--- src/rtl/ifetch_unit.sv ---
// rtl/ifetch_unit.sv - instruction fetch front end: one outstanding imem request, DEPTH-entry buffer to decode.
// Optional IFETCH_TIMEOUT_EN adds an ack timeout that raises a sticky fetch_err.
module ifetch_unit #(
  parameter int DEPTH   = 2,
  parameter int TIMEOUT = 255
) (
  input  logic        clk,
  input  logic        rst,
  input  logic [31:0] pc_in,
  output logic        pc_hold,
  input  logic        flush,
  output logic        imem_req,
  output logic [31:0] imem_addr,
  input  logic        imem_ack,
  input  logic [31:0] imem_rdata,
  output logic        id_valid,
  input  logic        id_ready,
  output logic [31:0] id_instr,
  output logic [31:0] id_pc,
  output logic        fetch_err
);

  localparam int PTR_W = $clog2(DEPTH);
  localparam int CNT_W = $clog2(DEPTH) + 1;

  typedef enum logic [1:0] {
    IDLE = 2'd0,
    BUSY = 2'd1,
    DROP = 2'd2
  } state_t;

  state_t            state_q, state_d;
  logic [31:0]       addr_q, addr_d;
  logic [CNT_W-1:0]  count_q;
  logic [PTR_W-1:0]  rd_ptr_q, wr_ptr_q;
  logic [31:0]       instr_mem_q [DEPTH];
  logic [31:0]       pc_mem_q    [DEPTH];
  logic              push, pop;
  logic              buf_full;
  logic              timeout_hit;
  logic              err_block;
  logic              set_err;

  assign buf_full = (count_q == CNT_W'(DEPTH));
  assign id_valid = (count_q != '0);
  assign id_instr = instr_mem_q[rd_ptr_q];
  assign id_pc    = pc_mem_q[rd_ptr_q];
  assign imem_addr = addr_q;
  // A pop that coincides with a flush is thrown away with the rest of the buffer.
  assign pop = id_valid && id_ready && !flush;

  always_ff @(posedge clk or negedge rst) begin
    if (!rst) begin
      state_q <= IDLE;
      addr_q  <= '0;
    end else begin
      state_q <= state_d;
      addr_q  <= addr_d;
    end
  end

  always_comb begin
    state_d  = state_q;
    addr_d   = addr_q;
    imem_req = 1'b0;
    pc_hold  = 1'b1;
    push     = 1'b0;
    set_err  = 1'b0;
    case (state_q)
      IDLE: begin
        if (!flush && !buf_full && !err_block) begin
          addr_d  = {pc_in[31:2], 2'b00};
          state_d = BUSY;
        end
      end
      BUSY: begin
        imem_req = 1'b1;
        if (imem_ack) begin
          if (!flush) begin
            push    = 1'b1;
            pc_hold = 1'b0;
          end
          state_d = IDLE;
        end else if (timeout_hit) begin
          set_err = 1'b1;
          state_d = IDLE;
        end else if (flush) begin
          state_d = DROP;
        end
      end
      DROP: begin
        // The request cannot be withdrawn; wait out the ack and discard it.
        imem_req = 1'b1;
        if (imem_ack) begin
          state_d = IDLE;
        end else if (timeout_hit) begin
          set_err = 1'b1;
          state_d = IDLE;
        end
      end
      default: begin
        state_d = IDLE;
      end
    endcase
  end

  always_ff @(posedge clk or negedge rst) begin
    if (!rst) begin
      count_q  <= '0;
      rd_ptr_q <= '0;
      wr_ptr_q <= '0;
    end else if (flush) begin
      count_q  <= '0;
      rd_ptr_q <= '0;
      wr_ptr_q <= '0;
    end else begin
      if (push) wr_ptr_q <= wr_ptr_q + 1'b1;
      if (pop)  rd_ptr_q <= rd_ptr_q + 1'b1;
      case ({push, pop})
        2'b10:   count_q <= count_q + 1'b1;
        2'b01:   count_q <= count_q - 1'b1;
        default: count_q <= count_q;
      endcase
    end
  end

  always_ff @(posedge clk) begin
    if (push) begin
      instr_mem_q[wr_ptr_q] <= imem_rdata;
      pc_mem_q[wr_ptr_q]    <= addr_q;
    end
  end

`ifdef IFETCH_TIMEOUT_EN
  logic [7:0] wait_q;
  logic       fetch_err_q;

  // Counter reads 0 in the first waiting cycle, so TIMEOUT-1 marks the TIMEOUT-th cycle.
  assign timeout_hit = (wait_q == 8'(TIMEOUT - 1));
  assign err_block   = fetch_err_q;
  assign fetch_err   = fetch_err_q;

  always_ff @(posedge clk or negedge rst) begin
    if (!rst) begin
      wait_q <= '0;
    end else if ((state_d == BUSY || state_d == DROP) && (state_d != state_q)) begin
      wait_q <= '0;
    end else if (state_q == BUSY || state_q == DROP) begin
      wait_q <= wait_q + 1'b1;
    end
  end

  always_ff @(posedge clk or negedge rst) begin
    if (!rst) begin
      fetch_err_q <= 1'b0;
    end else if (set_err) begin
      fetch_err_q <= 1'b1;
    end
  end
`else
  logic unused_err;

  assign timeout_hit = 1'b0;
  assign err_block   = 1'b0;
  assign fetch_err   = 1'b0;
  assign unused_err  = set_err;
`endif

  logic unused_bits;
  assign unused_bits = ^{pc_in[1:0], TIMEOUT == 0};

endmodule
--- config.mk ---
export PLATFORM = asap7
export DESIGN_NAME = ifetch_unit
export DESIGN_NICKNAME = d
export VERILOG_FILES = /design/src/rtl/ifetch_unit.sv
export SDC_FILE = /design/constraint.sdc
export NUM_CORES = 1
export LEC_CHECK = 0
export BUFFER_PORTS_ARGS = -buffer_cell BUFx4_ASAP7_75t_R
export CORE_MARGIN = 2
export CORE_UTILIZATION = 45
export CORNER = WC
export DETAILED_ROUTE_END_ITERATION = 6
export GPL_TIMING_DRIVEN = 0
export PLACE_DENSITY = 0.68
export SYNTH_ARGS = -nofsm -noshare
export SYNTH_HDL_FRONTEND = slang
export SYNTH_SLANG_ARGS = --single-unit
--- constraint.sdc ---
# times in ps, capacitances in fF
create_clock -name clk -period 360 [get_ports clk]
set_clock_uncertainty 10 [all_clocks]
set_input_delay 36 -clock clk [delete_from_list [all_inputs] [get_ports clk]]
set_output_delay 36 -clock clk [all_outputs]
set_load 2 [all_outputs]
==> results of run 1 <==
==> cell families (layout without fill, tap and decap cells) <==
group                     after synthesis  count (layout)
other                                   2              41
AOI/OAI and AO/OA                     227             227
DFF                                   160             160
xor gates and xnor gates                2               2
buffers and inverters                 157             580
and+or+nand+nor                       232             232
==> stage by stage <==
stage	worst slack (ps)	setup TNS, ps	hold WS, ps	util
6_report	-111	-13919	10.2	0.722
5_1_grt	-125	-16062	3.41	0.722
4_1_cts	-112	-13854	1.16	0.705
3_5_place_dp	-52.1	-6902	63.2	0.560
3_3_place_gp	-53.8	-6938	65.5	0.560
2_1_floorplan	-17.7	-1164	-2.25	-
==> per-layer routing <==
layer	part of all wire	vias up	wire length [um]	GRT usage
M6	0	0	0	0
M4	0.10	113	291	0.0353
M3	0.49	490	1410	0.184
M7	0	-	0	0
M1	-	3321	-	-
M2	0.37	4674	1060	0.202
M5	0.042	0	120	0.0289
==> cells in the mapped netlist (all sizes together) <==
cell / count / share of area
DFFHQN: 124 / 0.35
INV: 98 / 0.041
AO21: 97 / 0.086
OA21: 95 / 0.093
NAND2: 65 / 0.054
AND2: 64 / 0.054
BUF: 59 / 0.063
DFFASRHQN: 36 / 0.13
NOR2: 34 / 0.029
AND3: 32 / 0.027
AOI21: 32 / 0.036
OR2: 32 / 0.028
OA211: 2 / 0.0022
XOR2: 2 / 0.0031
AND4: 1 / 0.00098
AND5: 1 / 0.0028
OAI21: 1 / 0.0011
OR3: 1 / 0.00084
OR4: 1 / 0.00098
OR5: 1 / 0.0011
TIEHI: 1 / 0.00042
TIELO: 1 / 0.00042
==> flip-flops by register name, indices dropped and copies added (netlist names) <==
| register | cells |
|---|---|
| state_q | 2 |
| wr_ptr_q | 1 |
| instr_mem_q | 64 |
| rd_ptr_q | 1 |
| count_q | 2 |
| imem_addr | 30 |
| pc_mem_q | 60 |
==> final cells by class <==
cell class,instances,area (sq um)
tie,41,1.79
clock buffer,23,4.75
multi-input combinational,461,46.1
timing repair buffer,397,41.6
clock inverter,9,1.21
tap,110,3.21
inverter,98,4.36
sequential,160,49.8
fill,1096,62.6
buffer,53,9.91
==> how the worst max path moves through the flow <==
stage / to / from / cells past startpoint
CTS: id_instr[25] / rd_ptr_q / 5
detailed placement: pc_mem_q[1][13] / state_q[1] / 6
finish: id_instr[16] / rd_ptr_q / 5
global placement: pc_mem_q[1][13] / state_q[1] / 6
floorplan: pc_mem_q[1][0] / state_q[1] / 6
global route: id_instr[6] / rd_ptr_q / 6
==> critical path, delay by kind of cell (launching register included) <==
family,cells,cell delay [ps]
buf+inv,4,155
flops,1,102
compound gates,1,41
==> power breakdown <==
part / switching [mW] / internal (mW) / total (mW)
Sequential: 0.103 / 0.705 / 0.808
Combinational: 0.331 / 0.556 / 0.889
Clock: 0.167 / 0.226 / 0.393
==> repair_timing <==
item | CTS | global route
pin swaps | 23 | 20
hold endpoints to repair | 136 | 2
setup endpoints to repair | 222 | 224
cloned | 23 | 4
setup buffers | 36 | 13
hold buffers | 168 | 2
==> impl_metrics.prom, run 1 <==
# TYPE chip_impl_metric gauge
chip_impl_info{name="outcome",value="finished, violations left"} 1
chip_impl_info{name="failed_checks",value="negative setup slack"} 1
chip_impl_info{name="layout.cells.most_common_list",value="BUFx2, DFFHQNx1, BUFx4"} 1
chip_impl_metric{name="timing_max_transition_violations_final",unit=""} 0
chip_impl_info{name="crit-reg2reg-launch",value="state_q[0]"} 1
chip_impl_info{name="worst_path_most_repeated_cell",value="BUFx3"} 1
chip_impl_metric{name="design_area",unit="sq um"} 163
chip_impl_metric{name="syn_avg_cell_area",unit="sq um"} 0.134
chip_impl_metric{name="finalSetupViolations",unit=""} 222
chip_impl_metric{name="placed_cell_area",unit="sq um"} 126
chip_impl_metric{name="row_count",unit=""} 55
chip_impl_metric{name="synth_seq_area_share",unit=""} 0.476
chip_impl_metric{name="cellLeakagePower",unit="nW"} 2450
chip_impl_metric{name="postRouteAntennaNets",unit=""} 0
chip_impl_metric{name="synth_compound_gate_area_share",unit=""} 0.217
chip_impl_metric{name="die_area",unit="sq um"} 370
chip_impl_metric{name="syn-instance-count",unit=""} 780
chip_impl_metric{name="synth_xor_xnor_area_share",unit=""} 0.00307
chip_impl_metric{name="timing_worst_slew_pin_value",unit="ps"} 111
chip_impl_info{name="cts.root.buffer_cell",value="BUFx4"} 1
chip_impl_metric{name="synth_simple_gate_area_share",unit=""} 0.198
chip_impl_metric{name="count_of_maximum_capacitance_violations",unit=""} 0
chip_impl_metric{name="power_per_cell_area",unit="nW/um^2"} 12800
chip_impl_metric{name="yosys.cell_types.count",unit=""} 29
chip_impl_metric{name="max_clock_freq",unit="GHz"} 2.12
chip_impl_metric{name="remaining_drc_errors",unit=""} 0
chip_impl_info{name="clock_tree_from_tritoncts",value="built"} 1
chip_impl_metric{name="placedCellCount",unit=""} 1089
chip_impl_metric{name="placeableCoreArea",unit="sq um"} 225
chip_impl_metric{name="crit_fanout",unit=""} 10
chip_impl_metric{name="globalRouteOverflowTotal",unit=""} 0
chip_impl_metric{name="area_delta_synth_final",unit="%"} 55.6
chip_impl_metric{name="cts_max_level",unit=""} 4
chip_impl_metric{name="cts_sinks",unit=""} 160
chip_impl_metric{name="hold_viol_final",unit=""} 0
chip_impl_metric{name="layout.nets",unit=""} 1298
chip_impl_metric{name="io_pins",unit=""} 169
chip_impl_info{name="dominant_combinational_cell_family_by_area_after_synthesis",value="compound AO/OA/AOI/OAI gates"} 1
chip_impl_metric{name="die_width",unit="um"} 19.2
chip_impl_info{name="critPathCaptureType",value="primary output"} 1
chip_impl_metric{name="numCtsBuffers",unit=""} 17
chip_impl_metric{name="setup_ws",unit="ps"} -111
chip_impl_metric{name="synthAdderAreaFrac",unit=""} 0
chip_impl_metric{name="layout_worst_path_cycle_share",unit=""} 1.31
chip_impl_metric{name="grt_max_degree",unit=""} 37
chip_impl_metric{name="synth-seq-cells",unit=""} 160
chip_impl_info{name="hold_path_startpoint",value="pc_in[9]"} 1
chip_impl_metric{name="worst_skew_pair_latency",unit="ps"} 124
chip_impl_metric{name="period_minus_slack",unit="ps"} 471
chip_impl_metric{name="critPathArrivalTime",unit="ps"} 425
chip_impl_metric{name="drive_above_1_share",unit=""} 0.593
chip_impl_metric{name="synthesis.yosys.warnings",unit=""} 1
chip_impl_metric{name="initial_core_util",unit=""} 0.464
chip_impl_metric{name="detailroute.via_count",unit=""} 8598
chip_impl_metric{name="clock_tree.buffer_depth",unit=""} 2
chip_impl_metric{name="route.detailed.wl_per_inst",unit="um"} 2.13
chip_impl_info{name="setup.worst_path.class",value="reg2out"} 1
chip_impl_info{name="timing.hold.worst_endpoint",value="imem_addr[9]"} 1
chip_impl_metric{name="peak_supply_drop",unit="mV"} 5.45
chip_impl_metric{name="via_count_of_the_first_global_routing_pass",unit=""} 7882
chip_impl_info{name="crit_path_max_delay_cell_type",value="DFFASRHQNx1"} 1
chip_impl_metric{name="detail_route.wirelength",unit="um"} 2880
chip_impl_metric{name="cts_clock_pin_slew_for_the_worst_setup_and_hold_paths",unit="ps"} 26
chip_impl_metric{name="reg2reg_depth",unit=""} 8
chip_impl_metric{name="synthesis.area",unit="sq um"} 105
chip_impl_info{name="crit-reg2reg-capture",value="pc_mem_q[1][20]"} 1
chip_impl_metric{name="whs_path_depth",unit=""} 5
chip_impl_metric{name="wire_length_of_the_first_global_routing_pass",unit="um"} 4260
chip_impl_metric{name="cp_slowest_stage_delay",unit="ps"} 102
chip_impl_metric{name="worstPathRequired",unit="ps"} 314
chip_impl_metric{name="n_antenna_cell",unit=""} 0
chip_impl_metric{name="drt_first_iter_violations",unit=""} 117
chip_impl_info{name="critical_path.startpoint_type",value="flop"} 1
chip_impl_metric{name="chipHeight",unit="um"} 19.2
chip_impl_info{name="layout_commonest_cell",value="BUFx2"} 1
chip_impl_metric{name="grt.total_usage",unit=""} 0.0922
chip_impl_metric{name="layoutNonFillerInstCount",unit=""} 1352
chip_impl_metric{name="vias_per_cell",unit=""} 6.36
chip_impl_metric{name="detailedRoute.firstPassIterationCount",unit=""} 4
chip_impl_metric{name="setup.reg_to_reg.worst_slack",unit="ps"} -71
chip_impl_metric{name="hpwl",unit="um"} 1810
chip_impl_metric{name="power",unit="mW"} 2.09
chip_impl_metric{name="max-slew-margin-rel",unit=""} 0.653
chip_impl_info{name="grt_setup_unrepaired",value="yes"} 1
chip_impl_metric{name="portBuffers",unit=""} 160
chip_impl_info{name="worstPathCellList",value="BUFx3, BUFx6f, BUFx3, OA21x2, BUFx4"} 1
chip_impl_metric{name="gp_congestion",unit=""} 0.554
chip_impl_info{name="hp-class",value="in2reg"} 1
(Power assumes the default switching activity.)
==> run 2, diff against run 1 <==
MAX_ROUTING_LAYER = M5   (was default)
==> impl_metrics.prom, run 2 (synthesized netlist as in run 1, its figures left out) <==
# TYPE chip_impl_metric gauge
chip_impl_metric{name="timing_max_transition_violations_final",unit=""} 0
chip_impl_metric{name="numCtsBuffers",unit=""} 17
chip_impl_metric{name="layout.nets",unit=""} 1296
chip_impl_metric{name="vias_per_cell",unit=""} 6.33
chip_impl_metric{name="detailedRoute.firstPassIterationCount",unit=""} 3
chip_impl_metric{name="cts_max_level",unit=""} 4
chip_impl_metric{name="postRouteAntennaNets",unit=""} 0
chip_impl_metric{name="power_per_cell_area",unit="nW/um^2"} 12800
chip_impl_metric{name="wire_length_of_the_first_global_routing_pass",unit="um"} 4230
chip_impl_metric{name="cts_clock_pin_slew_for_the_worst_setup_and_hold_paths",unit="ps"} 26
chip_impl_metric{name="regArea",unit="sq um"} 49.8
chip_impl_metric{name="area_delta_synth_final",unit="%"} 58.6
chip_impl_metric{name="grt.total_usage",unit=""} 0.120
chip_impl_metric{name="largest_reg_flops",unit=""} 64
chip_impl_info{name="clock_tree_from_tritoncts",value="built"} 1
chip_impl_metric{name="crit_fanout",unit=""} 10
chip_impl_metric{name="worstPathRequired",unit="ps"} 314
chip_impl_info{name="layout_commonest_cell",value="BUFx2"} 1
chip_impl_metric{name="power.switching",unit="uW"} 620
chip_impl_metric{name="row_count",unit=""} 55
chip_impl_metric{name="die_area",unit="sq um"} 370
chip_impl_metric{name="wl_m4",unit="um"} 285
chip_impl_metric{name="grt_max_degree",unit=""} 37
chip_impl_metric{name="route.detailed.wl_per_inst",unit="um"} 2.16
chip_impl_metric{name="postLayoutCoreUtil",unit=""} 0.736
chip_impl_metric{name="wl_m3",unit="um"} 1400
chip_impl_metric{name="detail_route.wirelength",unit="um"} 2920
chip_impl_metric{name="io_pins",unit=""} 169
chip_impl_metric{name="initial_core_util",unit=""} 0.464
chip_impl_metric{name="gp_congestion",unit=""} 0.597
chip_impl_metric{name="worst_skew_pair_latency",unit="ps"} 128
chip_impl_metric{name="placeableCoreArea",unit="sq um"} 225
chip_impl_metric{name="count_of_maximum_capacitance_violations",unit=""} 0
chip_impl_metric{name="area_of_the_multi_input_gates",unit="sq um"} 48.9
chip_impl_metric{name="detailedPlace.worstSlack",unit="ps"} -52.2
chip_impl_info{name="setup.worst_path.class",value="reg2out"} 1
chip_impl_metric{name="setup_ws",unit="ps"} -109
chip_impl_metric{name="cellLeakagePower",unit="nW"} 2530
chip_impl_metric{name="clock_power_share",unit=""} 0.185
chip_impl_info{name="grt_setup_unrepaired",value="yes"} 1
chip_impl_info{name="critical_path.startpoint_type",value="flop"} 1
chip_impl_metric{name="max_clock_freq",unit="GHz"} 2.13
chip_impl_info{name="layout.cells.most_common_list",value="BUFx2, DFFHQNx1, BUFx4"} 1
chip_impl_metric{name="chipHeight",unit="um"} 19.2
chip_impl_metric{name="timing_worst_slew_pin_value",unit="ps"} 104
chip_impl_metric{name="clock_tree.buffer_depth",unit=""} 2
chip_impl_metric{name="portBuffers",unit=""} 160
chip_impl_info{name="hp-class",value="in2reg"} 1
chip_impl_metric{name="power.internal",unit="mW"} 1.51
chip_impl_metric{name="detailroute.via_count",unit=""} 8543
chip_impl_metric{name="globalRouteOverflowTotal",unit=""} 0
chip_impl_info{name="cts.root.buffer_cell",value="BUFx4"} 1
chip_impl_metric{name="critPathArrivalTime",unit="ps"} 423
chip_impl_metric{name="n_antenna_cell",unit=""} 0
chip_impl_metric{name="drive_above_1_share",unit=""} 0.619
chip_impl_metric{name="power",unit="mW"} 2.13
chip_impl_metric{name="drt_first_iter_violations",unit=""} 133
chip_impl_metric{name="via_count_of_the_first_global_routing_pass",unit=""} 7897
chip_impl_metric{name="layout_worst_path_cycle_share",unit=""} 1.30
chip_impl_info{name="critPathCaptureType",value="primary output"} 1
chip_impl_metric{name="layout.filler_cells",unit=""} 1070
chip_impl_metric{name="finalSetupViolations",unit=""} 221
chip_impl_metric{name="peak_supply_drop",unit="mV"} 5.43
chip_impl_metric{name="reg_power_frac",unit=""} 0.386
chip_impl_info{name="failed_checks",value="negative setup slack"} 1
chip_impl_metric{name="cts_sinks",unit=""} 160
chip_impl_metric{name="period_minus_slack",unit="ps"} 469
chip_impl_metric{name="remaining_drc_errors",unit=""} 0
chip_impl_metric{name="hpwl",unit="um"} 1810
chip_impl_info{name="register_name_with_the_most_flops",value="instr_mem_q"} 1
chip_impl_metric{name="power.combinational.fraction",unit=""} 0.429
chip_impl_metric{name="max-slew-margin-rel",unit=""} 0.674
chip_impl_metric{name="die_width",unit="um"} 19.2
chip_impl_metric{name="hold_viol_final",unit=""} 0
chip_impl_info{name="outcome",value="finished, violations left"} 1
chip_impl_metric{name="wirelength_m2",unit="um"} 1100
chip_impl_metric{name="netSwitchingFraction",unit=""} 0.291
-- run 2: cell count changes in the layout (fill, tap and decap cells not counted), sizes merged --
cell,previous run,this run
BUF,473,471
-- run 2: worst max-delay path: stages, from the launching register on --
cell,delay [ps]
DFFASRHQNx1,102
BUFx3,40
BUFx6f,31
BUFx3,41
OA21x2,41
BUFx4,42
-- run 2: final timing paths --
kind                       slack, ps             from                  to  cells past startpoint
max                             -109         rd_ptr_q        id_instr[17]                      5
min                                6   imem_rdata[22]  instr_mem_q[0][22]                      4
max reg2reg                      -75       state_q[0]  instr_mem_q[1][13]                      7
min reg2reg                       68  pc_mem_q[0][24]     pc_mem_q[0][24]                      1
max in group asynchronous        266              rst        imem_addr[5]                      6
min in group asynchronous         22              rst          count_q[0]                      6
-- run 2: repair_timing --
action | in CTS | in global routing
endpoints found under the setup margin | 222 | 228
hold buffers | 167 | 2
endpoints found under the hold margin | 136 | 3
setup buffers | 33 | 9
cloned | 25 | 8
pin swaps | 14 | 14
-- run 2: power groups by stage --
| stage | combinational (mW) | sequential [mW] | clock (mW) |
|---|---|---|---|
| detailed placement | 0.745 | 0.814 | 0 |
| global placement | 0.742 | 0.812 | 0 |
| global route | 0.954 | 0.832 | 0.408 |
| floorplan | 0.508 | 0.806 | 0 |
| CTS | 0.865 | 0.809 | 0.394 |
| finish | 0.912 | 0.822 | 0.394 |
-- run 2: metrics by stage --
| stage | instances | setup TNS, ps | hold slack [ps] | area (sq um) |
|---|---|---|---|---|
| 2_1_floorplan | 819 | -1164 | -2.25 | 107 |
| 3_3_place_gp | 1089 | -6950 | 65.5 | 126 |
| 3_5_place_dp | 1089 | -6914 | 63.2 | 126 |
| 4_1_cts | 1343 | -13957 | 0.393 | 159 |
| 5_1_grt | 1350 | -16686 | 0.469 | 166 |
| 6_report | 1350 | -14317 | 6.48 | 166 |
-- run 2: area by class of cell --
cell class / count / area share
inverter: 98 / 0.0272
buffer: 51 / 0.0592
timing repair buffer: 397 / 0.252
tap: 110 / 0.0193
clock buffer: 23 / 0.0287
tie: 41 / 0.0108
multi-input combinational: 461 / 0.295
sequential: 160 / 0.300
clock inverter: 9 / 0.00729
-- run 2: metal layers --
layer / share of wire / up-vias / global-route usage
M1: - / 3317 / -
M2: 0.38 / 4641 / 0.204
M3: 0.48 / 469 / 0.182
M4: 0.098 / 116 / 0.0309
M5: 0.047 / 0 / 0.0323
M6: 0 / 0 / -
M7: 0 / - / -
==> run 3, diff against run 2 <==
SETUP_SLACK_MARGIN = 20.0   (was default)
==> impl_metrics.prom, run 3 (synthesized netlist as in run 1, its figures left out) <==
# TYPE chip_impl_metric gauge
chip_impl_info{name="outcome",value="finished, violations left"} 1
chip_impl_info{name="failed_checks",value="negative setup slack"} 1
chip_impl_metric{name="placed_cell_area",unit="sq um"} 126
chip_impl_metric{name="cellLeakagePower",unit="nW"} 2560
chip_impl_info{name="setup.worst_path.class",value="reg2out"} 1
chip_impl_metric{name="count_of_maximum_capacitance_violations",unit=""} 0
chip_impl_info{name="hp-class",value="in2reg"} 1
chip_impl_metric{name="hpwl",unit="um"} 1830
chip_impl_info{name="cts.root.buffer_cell",value="BUFx4"} 1
chip_impl_metric{name="placeableCoreArea",unit="sq um"} 225
chip_impl_metric{name="cts_clock_pin_slew_for_the_worst_setup_and_hold_paths",unit="ps"} 25
chip_impl_metric{name="worst_skew_pair_latency",unit="ps"} 125
chip_impl_metric{name="clock_tree.buffer_depth",unit=""} 2
chip_impl_metric{name="n_antenna_cell",unit=""} 0
chip_impl_metric{name="max_clock_freq",unit="GHz"} 2.16
chip_impl_metric{name="crit_fanout",unit=""} 6
chip_impl_metric{name="design_area",unit="sq um"} 168
chip_impl_metric{name="route.detailed.wl_per_inst",unit="um"} 2.11
chip_impl_metric{name="chipHeight",unit="um"} 19.2
chip_impl_metric{name="period_minus_slack",unit="ps"} 463
chip_impl_info{name="grt_setup_unrepaired",value="yes"} 1
chip_impl_metric{name="layout.nets",unit=""} 1342
chip_impl_metric{name="finalSetupViolations",unit=""} 221
chip_impl_metric{name="wire_length_of_the_first_global_routing_pass",unit="um"} 4440
chip_impl_metric{name="wl_m4",unit="um"} 287
chip_impl_metric{name="max-slew-margin-rel",unit=""} 0.663
chip_impl_info{name="crit_path_max_delay_cell_type",value="DFFASRHQNx1"} 1
chip_impl_metric{name="worstPathRequired",unit="ps"} 314
chip_impl_metric{name="hold-worst-slack",unit="ps"} 8.86
chip_impl_metric{name="setup_ws",unit="ps"} -103
chip_impl_metric{name="portBuffers",unit=""} 160
chip_impl_metric{name="hold_viol_final",unit=""} 0
chip_impl_metric{name="remaining_drc_errors",unit=""} 0
chip_impl_metric{name="via_count_of_the_first_global_routing_pass",unit=""} 8158
chip_impl_info{name="register_name_with_the_most_flops",value="instr_mem_q"} 1
chip_impl_metric{name="postRouteAntennaNets",unit=""} 0
chip_impl_metric{name="wl_m3",unit="um"} 1420
chip_impl_info{name="layout.cells.most_common_list",value="BUFx2, DFFHQNx1, BUFx6f"} 1
chip_impl_info{name="worstPathCellList",value="BUFx6f, BUFx12f, BUFx12f, NAND2x1, OA21x2, BUFx6f"} 1
chip_impl_metric{name="io_pins",unit=""} 169
chip_impl_metric{name="power_per_cell_area",unit="nW/um^2"} 12700
chip_impl_metric{name="detailroute.via_count",unit=""} 8643
chip_impl_info{name="route.top_layer_used",value="M5"} 1
chip_impl_metric{name="layout.filler_cells",unit=""} 1071
chip_impl_info{name="layout_commonest_cell",value="BUFx2"} 1
chip_impl_metric{name="timing_max_transition_violations_final",unit=""} 0
chip_impl_info{name="clock_tree_from_tritoncts",value="built"} 1
chip_impl_metric{name="layout_worst_path_cycle_share",unit=""} 1.29
chip_impl_metric{name="die_area",unit="sq um"} 370
chip_impl_metric{name="initial_core_util",unit=""} 0.464
chip_impl_metric{name="wirelength_m2",unit="um"} 1090
chip_impl_metric{name="globalRouteOverflowTotal",unit=""} 0
chip_impl_metric{name="grt_max_degree",unit=""} 37
chip_impl_metric{name="cts_max_level",unit=""} 4
chip_impl_metric{name="drive_above_1_share",unit=""} 0.648
chip_impl_metric{name="power",unit="mW"} 2.14
chip_impl_metric{name="largest_reg_flops",unit=""} 64
chip_impl_info{name="critPathCaptureType",value="primary output"} 1
chip_impl_info{name="critical_path.startpoint_type",value="flop"} 1
chip_impl_metric{name="peak_supply_drop",unit="mV"} 5.02
chip_impl_metric{name="numCtsBuffers",unit=""} 17
chip_impl_metric{name="critPathArrivalTime",unit="ps"} 417
chip_impl_metric{name="timing_worst_slew_pin_value",unit="ps"} 108
chip_impl_metric{name="layoutNonFillerInstCount",unit=""} 1395
chip_impl_metric{name="gp_congestion",unit=""} 0.582
chip_impl_metric{name="vias_per_cell",unit=""} 6.20
chip_impl_metric{name="row_count",unit=""} 55
chip_impl_metric{name="detail_route.wirelength",unit="um"} 2950
chip_impl_metric{name="cp_num_buf_inv",unit=""} 4
chip_impl_metric{name="die_width",unit="um"} 19.2
chip_impl_metric{name="detailedRoute.firstPassIterationCount",unit=""} 4
chip_impl_info{name="worst_path_dominant_cell_family",value="buffers and inverters"} 1
chip_impl_metric{name="area_delta_synth_final",unit="%"} 60.5
chip_impl_metric{name="grt.total_usage",unit=""} 0.125
chip_impl_metric{name="cts_sinks",unit=""} 160
chip_impl_metric{name="placedCellCount",unit=""} 1089
chip_impl_metric{name="cp_slowest_stage_delay",unit="ps"} 100
chip_impl_metric{name="drt_first_iter_violations",unit=""} 109
-- run 3: final timing paths --
kind | from | end | slack [ps] | depth (start not counted)
max | rd_ptr_q | id_instr[20] | -103 | 6
min | imem_ack | state_q[1] | 9 | 5
max reg2reg | state_q[0] | wr_ptr_q | -70 | 9
min reg2reg | pc_mem_q[0][25] | pc_mem_q[0][25] | 69 | 1
max in group asynchronous | rst | imem_addr[29] | 261 | 6
min in group asynchronous | rst | count_q[1] | 24 | 6
-- run 3: repair_timing --
| action | CTS | global route |
|---|---|---|
| endpoints found under the hold margin | 136 | 10 |
| endpoints found under the setup margin | 249 | 254 |
| hold buffers | 160 | 8 |
| cloned | 29 | 2 |
| pin swaps | 33 | 14 |
| setup buffers | 48 | 37 |
-- run 3: final cells by class --
cell class | instances | area, sq um | area share
Sequential cell | 160 | 49.8 | 0.297
Inverter | 98 | 4.69 | 0.0280
Tap cell | 110 | 3.21 | 0.0191
Tie cell | 41 | 1.79 | 0.0107
Clock inverter | 6 | 0.496 | 0.00295
Timing Repair Buffer | 440 | 45.7 | 0.272
Multi-Input combinational cell | 461 | 47.0 | 0.280
Buffer | 54 | 10.1 | 0.0600
Clock buffer | 25 | 5.03 | 0.0300
-- run 3: power breakdown --
group          leakage, nW  switching (mW)  internal, mW
sequential             459           0.121         0.705
combinational         1990           0.341         0.580
clock                  111           0.156         0.233
-- run 3: metal layers --
layer,up-vias,track usage
M1,3408,-
M2,4628,0.204
M3,495,0.196
M4,112,0.0348
M5,0,0.0315
M6,0,-
M7,-,-
-- run 3: per-stage QoR --
step	setup slack, ps	util	TNS [ps]
3_3_place_gp	-54.1	0.561	-6099
2_1_floorplan	-17.7	-	-1164
5_1_grt	-119	0.745	-15944
6_report	-103	0.745	-14218
3_5_place_dp	-57.3	0.561	-6396
4_1_cts	-104	0.725	-13185
-- run 3: tightest hold or removal path, stage by stage --
cell and delay [ps]:
BUFx2 20, BUFx4 32, BUFx2 25, INVx1 18, AND2x2 35
